**config.mk**
```make
export PLATFORM = ihp-sg13g2
export DESIGN_NAME = hazard_stall_unit
export DESIGN_NICKNAME = d
export VERILOG_FILES = /design/src/rtl/hazard_stall_unit_pkg.sv /design/src/rtl/hazard_match.sv /design/src/rtl/hazard_stall_unit.sv
export SDC_FILE = /design/constraint.sdc
export NUM_CORES = 1
export LEC_CHECK = 0
export ABC_AREA = 1
export BUFFER_PORTS_ARGS = -buffer_cell sg13g2_buf_2
export CAP_MARGIN = 20
export CORE_ASPECT_RATIO = 1.1
export CORE_MARGIN = 20
export CORE_UTILIZATION = 59
export DETAILED_ROUTE_END_ITERATION = 8
export HOLD_SLACK_MARGIN = 0.15
export PLACE_DENSITY = 0.88
export SLEW_MARGIN = 20
export SYNTH_ARGS = -nofsm -noshare
export SYNTH_HDL_FRONTEND = slang
export SYNTH_HIERARCHICAL = 1
export SYNTH_SLANG_ARGS = --single-unit
export TNS_END_PERCENT = 5
```
**constraint.sdc**
```tcl
create_clock -name clk -period 3.9 [get_ports clk]
set_input_delay 0.39 -clock clk [delete_from_list [all_inputs] [get_ports clk]]
set_output_delay 0.39 -clock clk [all_outputs]
set_load 0.1 [all_outputs]
```
**src/rtl/hazard_stall_unit_pkg.sv**
```systemverilog
// Shared pipeline constants for the hazard/stall control slice.
// State encoding, counter width and the hard-wired zero register index.
package hazard_stall_unit_pkg;

  localparam int CNT_W = 16;
  localparam int REG_W = 5;
  localparam logic [REG_W-1:0] REG_ZERO = 5'd0;

  typedef enum logic [1:0] {
    IDLE   = 2'd0,
    HOLD   = 2'd1,
    FREEZE = 2'd2
  } state_t;

  function automatic logic [CNT_W-1:0] sat_inc(input logic [CNT_W-1:0] v);
    return (&v) ? v : v + CNT_W'(1);
  endfunction

endpackage

```
**src/rtl/hazard_match.sv**
```systemverilog
// Combinational source-register comparisons feeding the stall FSM.
// Purely combinational; no state and no flow control of its own.
module hazard_match
  import hazard_stall_unit_pkg::*;
(
  input  logic             IFID_isBranch,
  input  logic [REG_W-1:0] IFID_regRs,
  input  logic [REG_W-1:0] IFID_regRt,
  input  logic             IFID_usesRt,
  input  logic             IDEX_memRead,
  input  logic [REG_W-1:0] IDEX_regRt,
  input  logic             IDEX_regWrite,
  input  logic [REG_W-1:0] IDEX_regRd,
  input  logic             EXMEM_memRead,
  input  logic [REG_W-1:0] EXMEM_regRd,
  output logic             load_use,
  output logic             branch_alu,
  output logic             branch_load,
  output logic             branch_mem_load
);

  // Register 0 never creates a dependency; Rt only counts when it is read.
  function automatic logic src_match(input logic [REG_W-1:0] r);
    return (r != REG_ZERO) &&
           ((r == IFID_regRs) || (IFID_usesRt && (r == IFID_regRt)));
  endfunction

  always_comb begin
    load_use        = IDEX_memRead && src_match(IDEX_regRt);
    branch_alu      = IFID_isBranch && IDEX_regWrite && !IDEX_memRead &&
                      src_match(IDEX_regRd);
    branch_load     = IFID_isBranch && IDEX_memRead && src_match(IDEX_regRt);
    branch_mem_load = IFID_isBranch && EXMEM_memRead && src_match(EXMEM_regRd);
  end

endmodule

```
**src/rtl/hazard_stall_unit.sv**
```systemverilog
// Pipeline stall/flush controller: stalls same-cycle on hazards, HOLDs one extra
// cycle for branch-after-load, and FREEZEs the front end while memory is busy.
module hazard_stall_unit
  import hazard_stall_unit_pkg::*;
(
  input  logic             clk,
  input  logic             rst_n,
  input  logic [REG_W-1:0] IFID_regRs,
  input  logic [REG_W-1:0] IFID_regRt,
  input  logic             IFID_usesRt,
  input  logic             IFID_isBranch,
  input  logic             branch_taken,
  input  logic             IDEX_memRead,
  input  logic [REG_W-1:0] IDEX_regRt,
  input  logic             IDEX_regWrite,
  input  logic [REG_W-1:0] IDEX_regRd,
  input  logic             EXMEM_memRead,
  input  logic [REG_W-1:0] EXMEM_regRd,
  input  logic             mem_busy,
  output logic             PC_write,
  output logic             IFID_write,
  output logic             IDEX_bubble,
  output logic             IFID_flush,
  output logic [CNT_W-1:0] stall_cycles,
  output logic [CNT_W-1:0] flush_count
);

  state_t     state_q;
  state_t     saved_q;
  state_t     eff_state;
  logic [1:0] remaining_q;
  logic       load_use, branch_alu, branch_load, branch_mem_load;
  logic       haz_any;
  logic       stall;

  hazard_match u_match (
    .IFID_isBranch   (IFID_isBranch),
    .IFID_regRs      (IFID_regRs),
    .IFID_regRt      (IFID_regRt),
    .IFID_usesRt     (IFID_usesRt),
    .IDEX_memRead    (IDEX_memRead),
    .IDEX_regRt      (IDEX_regRt),
    .IDEX_regWrite   (IDEX_regWrite),
    .IDEX_regRd      (IDEX_regRd),
    .EXMEM_memRead   (EXMEM_memRead),
    .EXMEM_regRd     (EXMEM_regRd),
    .load_use        (load_use),
    .branch_alu      (branch_alu),
    .branch_load     (branch_load),
    .branch_mem_load (branch_mem_load)
  );

  assign haz_any = load_use | branch_alu | branch_load | branch_mem_load;

  // On the cycle memory releases, behave as the saved state so no cycle is lost.
  assign eff_state = (state_q == FREEZE) ? saved_q : state_q;

  always_comb begin
    stall = 1'b0;
    case (eff_state)
      IDLE:    stall = haz_any;
      HOLD:    stall = 1'b1;
      default: stall = 1'b0;
    endcase
  end

  always_comb begin
    PC_write    = 1'b1;
    IFID_write  = 1'b1;
    IDEX_bubble = 1'b0;
    IFID_flush  = 1'b0;
    if (!rst_n) begin
      PC_write   = 1'b1;
    end else if (mem_busy) begin
      PC_write   = 1'b0;
      IFID_write = 1'b0;
    end else if (stall) begin
      PC_write    = 1'b0;
      IFID_write  = 1'b0;
      IDEX_bubble = 1'b1;
    end else begin
      IFID_flush = branch_taken & IFID_isBranch;
    end
  end

  always_ff @(posedge clk) begin
    if (!rst_n) begin
      state_q      <= IDLE;
      saved_q      <= IDLE;
      remaining_q  <= 2'd0;
      stall_cycles <= '0;
      flush_count  <= '0;
    end else begin
      if (IDEX_bubble) stall_cycles <= sat_inc(stall_cycles);
      if (IFID_flush)  flush_count  <= sat_inc(flush_count);

      if (mem_busy) begin
        state_q <= FREEZE;
        if (state_q != FREEZE) saved_q <= state_q;
      end else begin
        if (state_q == FREEZE) saved_q <= IDLE;
        case (eff_state)
          IDLE: begin
            if (branch_load) begin
              state_q     <= HOLD;
              remaining_q <= 2'd1;
            end else begin
              state_q <= IDLE;
            end
          end
          HOLD: begin
            if (remaining_q > 2'd1) begin
              state_q     <= HOLD;
              remaining_q <= remaining_q - 2'd1;
            end else begin
              state_q     <= IDLE;
              remaining_q <= 2'd0;
            end
          end
          default: begin
            state_q     <= IDLE;
            remaining_q <= 2'd0;
          end
        endcase
      end
    end
  end

endmodule

```
==> results.md, run 1 <==
Status:
- The flow ran to the end, and the final reports show no timing, DRC or antenna violations.

Timing:
- On the final layout, the worst hold slack is just over 0.3 ns.
- The transition at the pin with the smallest max-transition slack is 0.231 ns.
- In the finished design, the share of the clock period the worst path needs comes to 0.601.
- For the final routed database, the setup TNS stands at 0 ns.
- For the finished layout, the period the worst path requires is approximately 2.3 ns.
- Timing would allow up to 427 MHz.
- The final clock skew is 0.00491 ns.
- Setup violations remaining at the end of the flow were counted as 0.
- Setup repair after global routing left no endpoint under its margin.
- The count of endpoints failing hold in the final timing report came to 0.
- The worst pin sits at a relative slew slack of 0.908.
- The total count of max-transition violations in the final report is 0.
- The number of max-fanout violations in the final report is 0.

Detailed routing:
- The routed via count is 2370.
- After detailed routing, the number of remaining DRC violations is 0.
- Dividing the detail-routed via count by the number of cells gives 5.23.
- The routed wire length is around 9.0 mm.
- The count of TritonRoute iterations in the first routing pass is 4.
- The count of nets left with antenna violations once routing finished came out at 0.
- The starting DRC count in detailed routing is 167.
- The detail-routed net length per standard cell is approximately 20 microns.

CTS:
- The number of buffers added by the clock tree synthesis step is 9.
- Clock tree synthesis selected as its root buffer the cell sg13g2_buf_4.
- The number of clock sinks is 38.
- The TritonCTS clock tree is done.
- The total of cells resized after clock tree synthesis is 0.
- The later pin in the worst-skew pair is clocked with a latency of ~0.22 ns.
- The H-tree was split into 3 levels.
- The clock transition time at the flip-flop clock pins of the worst setup and hold paths is 0.04 ns.
- Hold repair after CTS inserted 0 buffers.
- The setup fix buffers added after clock tree synthesis is 0.
- The worst-case clock buffer depth is 2.

Yosys:
- The mapped netlist covers 4510 sq um.
- Counting distinct cell types in the post-synthesis netlist gives 28.
- For this run, the number of Yosys warnings is 4.
- The synthesized netlist cell count is 337.
- After synthesis, the mean cell area works out to 13.4 sq um.
- The number of register bits inferred by synthesis is 38.
- The portion of the post-synthesis area used by sequential elements is 0.413.

Global routing:
- For this run, the total global-route usage over all layers was measured as 0.0792.
- The number of antenna violations at the first check in global routing is 0.
- In this run the most used layer during global routing was Metal2.
- The global-route wire length before repair is 14.5 mm.
- For this run, global-route usage on Metal2 was measured as 0.217.
- Entering global routing, the biggest net connects 9 pins.
- The overall overflow remaining after global route is 0.
- The number of global-route vias before repair is roughly 2300.
- The global-route Metal4 utilization is 0.
- The Metal3 usage in global routing is 0.114.

Die:
- The horizontal extent of the die is around 120 microns.
- In this run the vertical extent of the chip is 132 microns.
- The tap cell count is 0.
- The floorplan has 23 rows.
- The initial utilization of the core area, before any placement, comes to 0.625.
- The floorplan step defined a die boundary enclosing 16200 sq um.
- The core region is 7220 sq um.
- During I/O placement, the number of pins put on the boundary was 70.

Layout:
- In the final layout, the share of cells above drive strength 1 is 0.192.
- For this run, the share of the core covered by cells in the final layout is 0.760.
- 0 antenna diodes ended up in the layout.
- The library cells used most frequently in the layout, excluding fill and tap cells, are sg13g2_buf_2 (69), sg13g2_nand2_1 (50), sg13g2_inv_1 (43).
- The area growth from synthesis to layout is 21.7%.
- For this run, the post-layout net count is 487.
- With fillers left out, the area of the finished cells amounts to between 5000 and 6000 sq um.
- The sequential cells in the finished layout cover a total of 1860 sq um.
- Leaving out fill and tap cells, the most frequent cell in the layout is sg13g2_buf_2.
- The count of filler cells inserted in the layout is 333.
- The combined area of the multi-input logic cells is 2290 sq um.

Critical path:
- The category of the critical setup timing path is input pin to output port.
- STA classifies the critical path endpoint as an output port.
- Of all nets on the critical path, the largest fanout is 8.
- The data required time of the critical path is 3.51 ns.
- For the worst setup path, the data arrival time is 1.95 ns.
- The worst setup path is launched from an input pin.

Job:
- Max-cap violations in this run came to 0.

Placed design:
- The weighted congestion reported at the end of routability-driven placement is between 0.5 and 0.6.
- The detailed placer's ending HPWL is 7.46 mm.
- The count of port buffers added during placement is 69.
- Summing all placed instances gives a cell area of 5350 sq um.

Pwr:
- The worst voltage drop across the vdd grid is 2110 uV.
- Summing internal, switching and leakage power gives 0.779 mW.
- For this design the ratio of total power to cell area is between 100 and 150 nW/um^2.
- In this run the static leakage power is ~130 nW.

Hold path:
- The kind of path behind the tightest hold check is register to register.
-- flip-flops by register name (all words and copies together) (netlist names) --
| signal | count |
|---|---|
| stall_cycles | 16 |
| flush_count | 16 |
| remaining_q | 2 |
| state_q | 2 |
| saved_q | 2 |
-- critical path, cell delays in order --
cell            delay, ns
sg13g2_buf_2         0.07
sg13g2_nor4_1        0.23
sg13g2_a21oi_1       0.13
sg13g2_nand2_2       0.06
sg13g2_inv_1         0.04
sg13g2_nor4_1        0.15
sg13g2_and2_1        0.13
sg13g2_nor2_1        0.05
sg13g2_nor2_1        0.06
sg13g2_nand3_1       0.17
sg13g2_inv_1         0.20
sg13g2_buf_2         0.27
-- power by group --
part           internal [mW]  switching (mW)
sequential             0.529         0.00146
combinational         0.0287          0.0490
clock                 0.0859          0.0847
-- path summary, 6_finish.rpt --
check        slack (ns)            from  cells after the start              to
max                1.56   IDEX_regRt[2]                     12      IFID_flush
min                0.31  flush_count[6]                      2  flush_count[6]
max reg2reg        1.97  flush_count[0]                     11  flush_count[2]
min reg2reg        0.31  flush_count[6]                      2  flush_count[6]
-- kinds of logic after synthesis --
| group | count (synthesis) | synth area share |
|---|---|---|
| and+or+nand+nor | 170 | 0.316 |
| buffers and inverters | 52 | 0.0780 |
| AOI/OAI and AO/OA | 46 | 0.0953 |
| DFF | 38 | 0.413 |
| xor gates and xnor gates | 30 | 0.0965 |
| other | 1 | 0.00161 |
-- metal layers --
layer | routed length (microns) | share of wire
Metal2 | 5310 | 0.59
Metal3 | 3460 | 0.38
Metal4 | 204 | 0.023
Metal5 | 27 | 0.0030
-- Yosys cell counts --
master	instances	area [sq um]
sg13g2_nand2_1	50	363
sg13g2_inv_1	41	223
sg13g2_nor2_1	40	290
sg13g2_dfrbpq_1	38	1860
sg13g2_a21oi_1	33	299
sg13g2_nand3_1	26	236
sg13g2_xnor2_1	23	334
sg13g2_nor3_1	19	172
sg13g2_nor2b_1	13	118
sg13g2_o21ai_1	9	81.6
sg13g2_xor2_1	7	102
sg13g2_and2_1	5	45.4
sg13g2_buf_1	4	29.0
sg13g2_nor4_1	4	43.5
sg13g2_nand2_2	3	32.7
sg13g2_nand2b_1	3	27.2
sg13g2_nor3_2	3	49.0
sg13g2_a22oi_1	2	21.7
sg13g2_buf_4	2	29.0
sg13g2_buf_8	2	47.2
sg13g2_inv_2	2	14.5
sg13g2_nand4_1	2	21.8
sg13g2_a21o_1	1	12.7
sg13g2_a221oi_1	1	14.5
sg13g2_buf_2	1	9.07
sg13g2_nand3b_1	1	12.7
sg13g2_nor2b_2	1	12.7
sg13g2_tiehi	1	7.26
-- layout make-up --
cell class	instances	share of cell area
multi-input combinational	246	0.417
clock inverter	2	0.00198
inverter	43	0.0433
timing repair buffer	77	0.125
sequential	38	0.339
clock buffer	9	0.0238
tie	38	0.0502
-- per-stage QoR --
stage / setup slack [ns] / cells
2_1_floorplan: 1.17 / 374
3_3_place_gp: 1.65 / 442
3_5_place_dp: 1.58 / 442
4_1_cts: 1.58 / 453
5_1_grt: 1.42 / 453
6_report: 1.56 / 453
Power figures use the tool's default switching activity.
==> run 2, diff against run 1 <==
--- a/config.mk
+++ b/config.mk
@@ -5,15 +5,15 @@
 export SDC_FILE = /design/constraint.sdc
 export NUM_CORES = 1
 export LEC_CHECK = 0
-export ABC_AREA = 1
+export ABC_AREA = 0
 export BUFFER_PORTS_ARGS = -buffer_cell sg13g2_buf_2
 export CAP_MARGIN = 20
 export CORE_ASPECT_RATIO = 1.1
 export CORE_MARGIN = 20
-export CORE_UTILIZATION = 59
+export CORE_UTILIZATION = 50
 export DETAILED_ROUTE_END_ITERATION = 8
 export HOLD_SLACK_MARGIN = 0.15
-export PLACE_DENSITY = 0.88
+export PLACE_DENSITY = 0.79
 export SLEW_MARGIN = 20
 export SYNTH_ARGS = -nofsm -noshare
 export SYNTH_HDL_FRONTEND = slang
==> constraint.sdc (replaced) <==
create_clock -name clk -period 1.9 [get_ports clk]
set_input_delay 0.19 -clock clk [delete_from_list [all_inputs] [get_ports clk]]
set_output_delay 0.19 -clock clk [all_outputs]
set_load 0.1 [all_outputs]
==> run 2 against run 1 <==
Effect of this change: routed wire length up 4.7%; synthesized cell count down 11%; clock power up 110%; total power up 100%; clock skew down 0.0013 ns; critical endpoint is now IFID_write.
==> results.md, run 2 <==
Placed design:
- Including well taps, the total number of placed cells is 407.
- The pre-CTS worst setup slack is 0.105 ns.
- Detailed placement ended at an HPWL of roughly 8 mm.
- At the end of routability-driven placement, the weighted congestion stood at 0.553.
- The count of port buffers added during placement is 69.

Job:
- The max capacitance violation total is 0.

Detailed routing:
- In this run the remaining antenna-violating nets after routing total 0.
- Across all layers, the routed design uses 2384 vias.
- In the routed design, unresolved DRC markers number 0.
- After detailed routing, the average wire length per cell comes to 22.6 microns.
- The count of TritonRoute iterations in the first routing pass is 4.
- The routed design has 9.43 mm of wire.
- After the first detailed-routing iteration, the DRC count stood at 161.
- Using the TritonRoute via totals, the vias-per-cell ratio works out to 5.70.

Global routing:
- In the global route stage, Metal4 resource usage came out at 0.
- In the global route stage, Metal3 resource usage came out at 0.113.
- The number of global-route vias before repair is approximately 2400.
- The number of antenna violations at the first check in global routing is 0.
- For this run, the total global-route usage over all layers was measured as 0.0718.
- After global routing, the most crowded layer is Metal2.
- The global-route wire length before repair is around 15 mm.
- The overall overflow remaining after global route is 0.
- The Metal2 track utilization from global routing is 0.183.
- The pin count of the biggest net entering global routing is 9.

Critical path:
- The worst setup path startpoint is IDEX_regRd[4].
- The signal on the critical path passes through buf_2 > xor2_1 > nor4_1 > nand3_1 > a221oi_1 > nor3_2 > nand3_1 > buf_1 > a21oi_1 > nand2b_1 > buf_2.
- Along the worst path, the maximum fanout reaches 4.
- Data on the critical path arrives at its endpoint at 1.61 ns.
- The critical path's slowest cell is sg13g2_a221oi_1.
- The critical path in this run is classified as input pin to output port.
- The worst setup path is launched from an input pin.
- The data required time of the critical path is 1.71 ns.
- The launch point of the worst reg-to-reg path is state_q[0].
- For this run, the slowest stage of the critical path takes roughly 0.22 ns.
- The depth of the worst register-to-register path is 5.
- STA classifies the critical path endpoint as an output port.

Yosys:
- In this run the cell area of the synthesized design comes to 4600 sq um.
- In this run, synthesis produced a sequential element count of 38.
- The portion of the post-synthesis area used by sequential elements is 0.404.
- The most frequent cell after synthesis is sg13g2_dfrbpq_1.
- During synthesis, Yosys emitted a total of 4 warnings.
- The most area-hungry cell type in the Yosys netlist is sg13g2_dfrbpq_1.
- The share of synthesized area in the top cell type comes to 0.404.
- In the synthesized netlist, the cells that appear most often are sg13g2_dfrbpq_1 (38), sg13g2_nor2_1 (26), sg13g2_xor2_1 (23), sg13g2_a21oi_1 (22), sg13g2_nand2_1 (19).
- Synthesis produced a netlist whose cell count is 300.
- The mean cell area of the mapped netlist is 15.3 sq um.
- By area the synthesized netlist is led by sg13g2_dfrbpq_1 (40%), sg13g2_xor2_1 (7.2%), sg13g2_a21oi_1 (4.3%).
- The distinct cell type count of the synthesized netlist is 34.
- Among all flip-flop cells after synthesis, the most frequent one is sg13g2_dfrbpq_1.

Die:
- The horizontal extent of the die is 132 microns.
- The starting density of the core is 0.534.
- The standard-cell row count is 25.
- The tap cell count is 0.
- The floorplan step defined a die boundary enclosing ~18000 sq um.
- The area of the core region is 8620 sq um.
- Pin placement for this block handled 70 I/O pins.
- The height of the chip is 141 microns.

Layout:
- For this run, the number of standard cells in the final layout without fillers is 418.
- In the layout the commonest cells are sg13g2_buf_2 (69), sg13g2_dfrbpq_1 (38), sg13g2_tiehi (38).
- The library cell used most frequently in the layout, excluding fill and tap cells, is sg13g2_buf_2.
- The final antenna diode count is 0.
- The final core area utilization is 0.649.
- In the final layout, the registers with the most flip-flops are flush_count (16), stall_cycles (16).
- The number of nets in the finished design is around 450.
- The area growth from synthesis to layout is 21.5%.
- Of the cells placed in the final design, the portion with a size suffix greater than 1 is 0.199.

CTS:
- The H-tree was split into 3 levels.
- The CTS root buffer is sg13g2_buf_4.
- Clock-pin slew was measured on the worst setup and hold paths at around 0.040 ns.
- The clock network latency to the later pin of the worst-skew pair is 0.23 ns.
- The setup fix buffers added after clock tree synthesis is 0.
- Clock tree synthesis inserted a total of 9 buffers.
- The tree built by TritonCTS fans out to 38 sinks.
- TritonCTS built the clock tree.
- The clock passes through at most 2 buffers.

Timing:
- The slack of the critical path is ~0.10 ns.
- The time the worst path needs with I/O delays and setup is ~1.8 ns.
- The max-slew headroom at the worst pin is 0.856.
- The worst hold-check slack is 0.173 ns.
- Setup repair after global routing could not meet its margin everywhere.
- Timing would allow up to ~560 MHz.
- The total count of max-transition violations in the final report is 0.
- The count of endpoints failing hold in the final timing report is 0.
- Dividing the final minimum period by the clock period gives 0.945.
- The setup violation total in the final timing report is 0.
- The number of max-fanout violations in the final report is 0.
- For the pin with the worst max-slew slack, the measured transition is 0.361 ns.
- Between clock sinks in the finished design, the worst skew comes to about 0.0036 ns.

Pwr:
- In this run the power spent charging and discharging nets is 0.276 mW.
- The share of total power dissipated in sequential elements is 0.682.
- The relative contribution of the clock network to total power is 0.227.
- Overall power consumption after layout is estimated at 1.59 mW.
- The power density normalized to cell area is roughly 280 nW/um^2.
- The worst voltage drop across the vdd grid is 9410 uV.
- Summed over all cells, the static leakage comes to approximately 210 nW.
- The share of total power dissipated in combinational logic is 0.091.
- The design internal power is 1.32 mW.
- Of the total power, the share spent switching nets is 0.173.

Hold path:
- Counting instances, the worst hold path has a depth of 3.
- The startpoint identified for the worst hold timing path is rst_n.
- The kind of path behind the tightest hold check is input pin to register.

Status:
- The run finished with clean final reports.
[run 2: changes by cell type after synthesis, sizes merged, moves of 10 or more]
cell / before / now
nand2: 53 / 20
inv: 43 / 13
xor2: 7 / 23
nor2: 40 / 27
xnor2: 23 / 10
and2: 5 / 17
nor2b: 14 / 3
a21oi: 33 / 23
[run 2: worst paths after layout]
check | endpoint | slack [ns]
max | IFID_write | 0.10
min | stall_cycles[9] | 0.17
max reg2reg | stall_cycles[10] | 0.42
min reg2reg | remaining_q[1] | 0.31
[run 2: what timing repair did]
item                                    in CTS  in global routing
resized for setup                            0                  0
hold buffers                                 0                  0
endpoints found under the setup margin       0                  2
[run 2: layer usage]
layer / routed length [microns] / vias up
Metal5: 0 / -
Metal2: 5040 / 1063
Metal3: 4240 / 37
Metal1: - / 1284
Metal4: 148 / 0
[run 2: worst max-delay path, delay by kind of cell]
kind	cells	cell delay (ns)
AND/OR/NAND/NOR	5	0.57
buffers and inverters	3	0.42
XOR/XNOR	1	0.11
AO/OA/AOI/OAI	2	0.31
[run 2: area by class of cell]
type | count | area, sq um
clock buffers | 9 | 131
clock inverters | 2 | 10.9
fillers | 470 | 3020
inverters | 13 | 70.8
multi-input cells | 237 | 2530
flip-flops and latches | 38 | 1860
tie cells | 38 | 276
repair buffers | 81 | 713
[run 2: cells by family (layout without fill, tap and decap cells)]
kind of cell	count (synthesis)	after routing	synth area share
other	1	38	0.00158
buffers and inverters	24	105	0.0445
and+or+nand+nor	140	140	0.286
xor gates and xnor gates	33	33	0.104
muxes	9	9	0.0355
AOI/OAI and AO/OA	55	55	0.124
DFF	38	38	0.404
[run 2: power by group through the flow]
stage	clock [mW]	sequential [mW]	combinational, mW
6_report	0.361	1.09	0.145
5_1_grt	0.409	1.08	0.158
4_1_cts	0.377	1.08	0.143
3_5_place_dp	0	1.10	0.142
3_3_place_gp	0	1.10	0.139
2_1_floorplan	0	1.10	0.0884
[run 2: metrics by stage]
step | setup TNS (ns) | cell area (sq um)
after detailed placement | 0 | 5450
after CTS | 0 | 5590
after floorplan | 0 | 4890
after global routing | -0.0624 | 5590
final | 0 | 5590
after global placement | 0 | 5450
==> run 3, diff against run 2 <==
--- a/config.mk
+++ b/config.mk
@@ -8,7 +8,7 @@
 export ABC_AREA = 0
 export BUFFER_PORTS_ARGS = -buffer_cell sg13g2_buf_2
 export CAP_MARGIN = 20
-export CORE_ASPECT_RATIO = 1.1
+export CORE_ASPECT_RATIO = 0.5
 export CORE_MARGIN = 20
 export CORE_UTILIZATION = 50
 export DETAILED_ROUTE_END_ITERATION = 8
@@ -19,4 +19,4 @@
 export SYNTH_HDL_FRONTEND = slang
 export SYNTH_HIERARCHICAL = 1
 export SYNTH_SLANG_ARGS = --single-unit
-export TNS_END_PERCENT = 5
+export TNS_END_PERCENT = 100
==> run 3 against run 2 <==
Effect of this change: non-clock buffer count did not move; routed wire length rose by 3.9%; clock-buffer cell count did not move; sequential power barely moved; largest cell class unchanged; first-iteration DRC count fell by 25%.
==> results.md, run 3 (synthesis results as in run 2) <==
Critical path:
- The worst setup path is launched from an input pin.
- Along the worst path, the maximum fanout reaches 4.
- The kind of capture point of the worst setup path is an output port.
- For this run, the slowest stage of the critical path takes 0.21 ns.
- The worst setup path is of the input pin to output port kind.
- The data required time of the critical path is 1.71 ns.
- The critical path goes through buf_2 > xor2_1 > nor4_1 > nand3_1 > a221oi_1 > nor3_2 > nand3_1 > buf_1 > a21oi_1 > nand2b_1 > buf_2.
- The endpoint arrival time on the critical path is around 1.6 ns.
- The critical path's slowest cell is sg13g2_buf_2.

CTS:
- Post-CTS timing repair inserted 0 buffers for setup.
- After clock tree synthesis, the clock-pin slew on the worst setup and hold paths is around 0.040 ns.
- The worst-case clock buffer depth is 2.
- The TritonCTS clock tree is done.
- The number of buffers added by the clock tree synthesis step is 9.
- The clock network latency to the later pin of the worst-skew pair is 0.22 ns.
- The cell sitting at the root of the clock tree is a sg13g2_buf_4.
- The H-tree depth reported by CTS is 3.
- The number of clock sinks is 38.

Layout:
- The final core area utilization is 0.644.
- The library cells used most frequently in the layout, excluding fill and tap cells, are sg13g2_buf_2 (69), sg13g2_dfrbpq_1 (38), sg13g2_tiehi (38).
- The share of cells above drive strength 1 is 0.201.
- The largest registers in the layout are flush_count (16), stall_cycles (16).
- The number of nets in the finished design is between 400 and 500.
- From synthesis to final layout, the design area changed by 21.6%.
- The final antenna diode count is 0.
- The count of filler cells inserted in the layout is 454.
- Leaving out fill and tap cells, the most frequent cell in the layout is sg13g2_buf_2.

Timing:
- The number of max-fanout violations in the final report is 0.
- The total count of max-transition violations in the final report is 0.
- For the final database, setup skew stands at 0.00704 ns.
- The maximum frequency from static timing analysis is 574 MHz.
- Dividing the final minimum period by the clock period gives 0.917.
- The count of endpoints failing hold in the final timing report is 0.
- At the pin with the least slew margin, the transition time is 0.395 ns.
- The setup violation total in the final timing report is 0.
- Setup repair after global routing left no endpoint under its margin.
- The final sum of negative setup slack is 0 ns.
- In this run the tightest slew margin relative to its limit is 0.842.
- For the finished layout, the period the worst path requires is about 1.7 ns.

Detailed routing:
- The wire length on Metal3 is roughly 4.6 mm.
- The count of TritonRoute iterations in the first routing pass is 4.
- In the routed design, unresolved DRC markers number 0.
- After detailed routing, the average wire length per cell comes to about 23 microns.
- Detailed routing placed a total of 250 microns of wire on Metal4.
- In this run the remaining antenna-violating nets after routing total 0.
- For this block, the via count after detailed routing is 2468.
- The detailed-route vias per instance is between 5 and 6.
- The detailed-routing wirelength on Metal2 is approximately 5 mm.
- The first routing iteration left 121 violations.
- The routed wire length is 9.79 mm.

Die:
- Measured along the x axis, the die boundary spans approximately 180 microns.
- The standard-cell row count is 17.
- The height of the chip is 108 microns.
- The starting density of the core is 0.529.
- The area of the core region is 8700 sq um.
- The total I/O pin count is 70.
- The die footprint is 19000 sq um.
- Across the placement rows, the number of tap cells is 0.

Job:
- Max-cap violations in this run came to 0.

Status:
- The run finished with clean final reports.

Placed design:
- The count of port buffers added during placement is ~70.
- After legalization and detailed placement, the total HPWL measured 7.94 mm.
- The congestion estimate from routability-driven global placement came to roughly 0.6.

Pwr:
- The combinational share of power is 0.093.
- The relative contribution of the clock network to total power is 0.225.
- Of the total power, the share spent switching nets is 0.173.
- The design draws 1.59 mW.
- The worst voltage drop across the vdd grid is 5750 uV.
- Cell internal power was estimated by the tool at 1.32 mW.
- For this design the total switching power over the nets is 0.275 mW.
- Of the total power, registers draw 0.682.
- Summed over all cells, the static leakage comes to 219 nW.
- The power density normalized to cell area is about 280 nW/um^2.

Global routing:
- The overall overflow remaining after global route is 0.
- Entering global routing, the biggest net connects 9 pins.
- The first global-routing pass estimated 15.4 mm of wire.
- The number of antenna violations at the first check in global routing is 0.
- In the global route stage, overall resource usage came out at 0.0713.
- The number of global-route vias before repair is 2482.

Hold path:
- The worst hold path belongs to the class input pin to register.
run 3: cell count changes in the layout (fill, tap and decap cells not counted):
cell / change
sg13g2_nor3_1: -1
sg13g2_nor3_2: +1
run 3: final timing paths:
check,startpoint,end,slack [ns],depth (start not counted)
worst max register to register,state_q[0],stall_cycles[13],0.35,5
worst min-delay path,mem_busy,state_q[0],0.26,4
worst min register to register,remaining_q[1],remaining_q[1],0.30,2
worst max-delay path,IDEX_regRd[1],PC_write,0.16,11
run 3: repair_timing:
action	4_1_cts	5_1_grt
hold buffers	0	0
gates resized for setup	0	1
setup endpoints to repair	0	2
run 3: per-layer routing:
metal,vias to the layer above,GRT usage,share of wire
Metal4,0,0,0.026
Metal3,66,0.112,0.47
Metal2,1120,0.185,0.51
Metal1,1282,-,-
Metal5,-,0,0
run 3: cell type report:
cell class | count | area, sq um | share of cell area
clock buffer | 9 | 131 | 0.0233
clock inverter | 2 | 10.9 | 0.00194
inverter | 13 | 70.8 | 0.0126
multi-input combinational | 237 | 2540 | 0.453
sequential | 38 | 1860 | 0.332
tie | 38 | 276 | 0.0492
timing repair buffer | 81 | 713 | 0.127
run 3: power groups by stage:
stage / Clock [mW] / Sequential (mW) / Combinational (mW)
after floorplan: 0 / 1.10 / 0.0884
after global placement: 0 / 1.10 / 0.139
after detailed placement: 0 / 1.10 / 0.144
after CTS: 0.372 / 1.08 / 0.144
after global routing: 0.403 / 1.08 / 0.161
final: 0.357 / 1.09 / 0.148
run 3: critical path, delay by kind of cell:
| family | cells | cell delay [ns] |
|---|---|---|
| simple gates | 5 | 0.57 |
| xor+xnor | 1 | 0.11 |
| compound gates | 2 | 0.27 |
| buf+inv | 3 | 0.42 |
run 3: stage by stage:
step           setup slack, ns  hold WS, ns  instance area, sq um  instances
6_report                 0.157        0.258                  5600        418
5_1_grt                 0.0443        0.255                  5600        418
4_1_cts                  0.134        0.246                  5590        418
3_5_place_dp            0.0711        0.286                  5450        407
3_3_place_gp             0.111        0.284                  5450        407
2_1_floorplan          0.00408        0.269                  4890        337
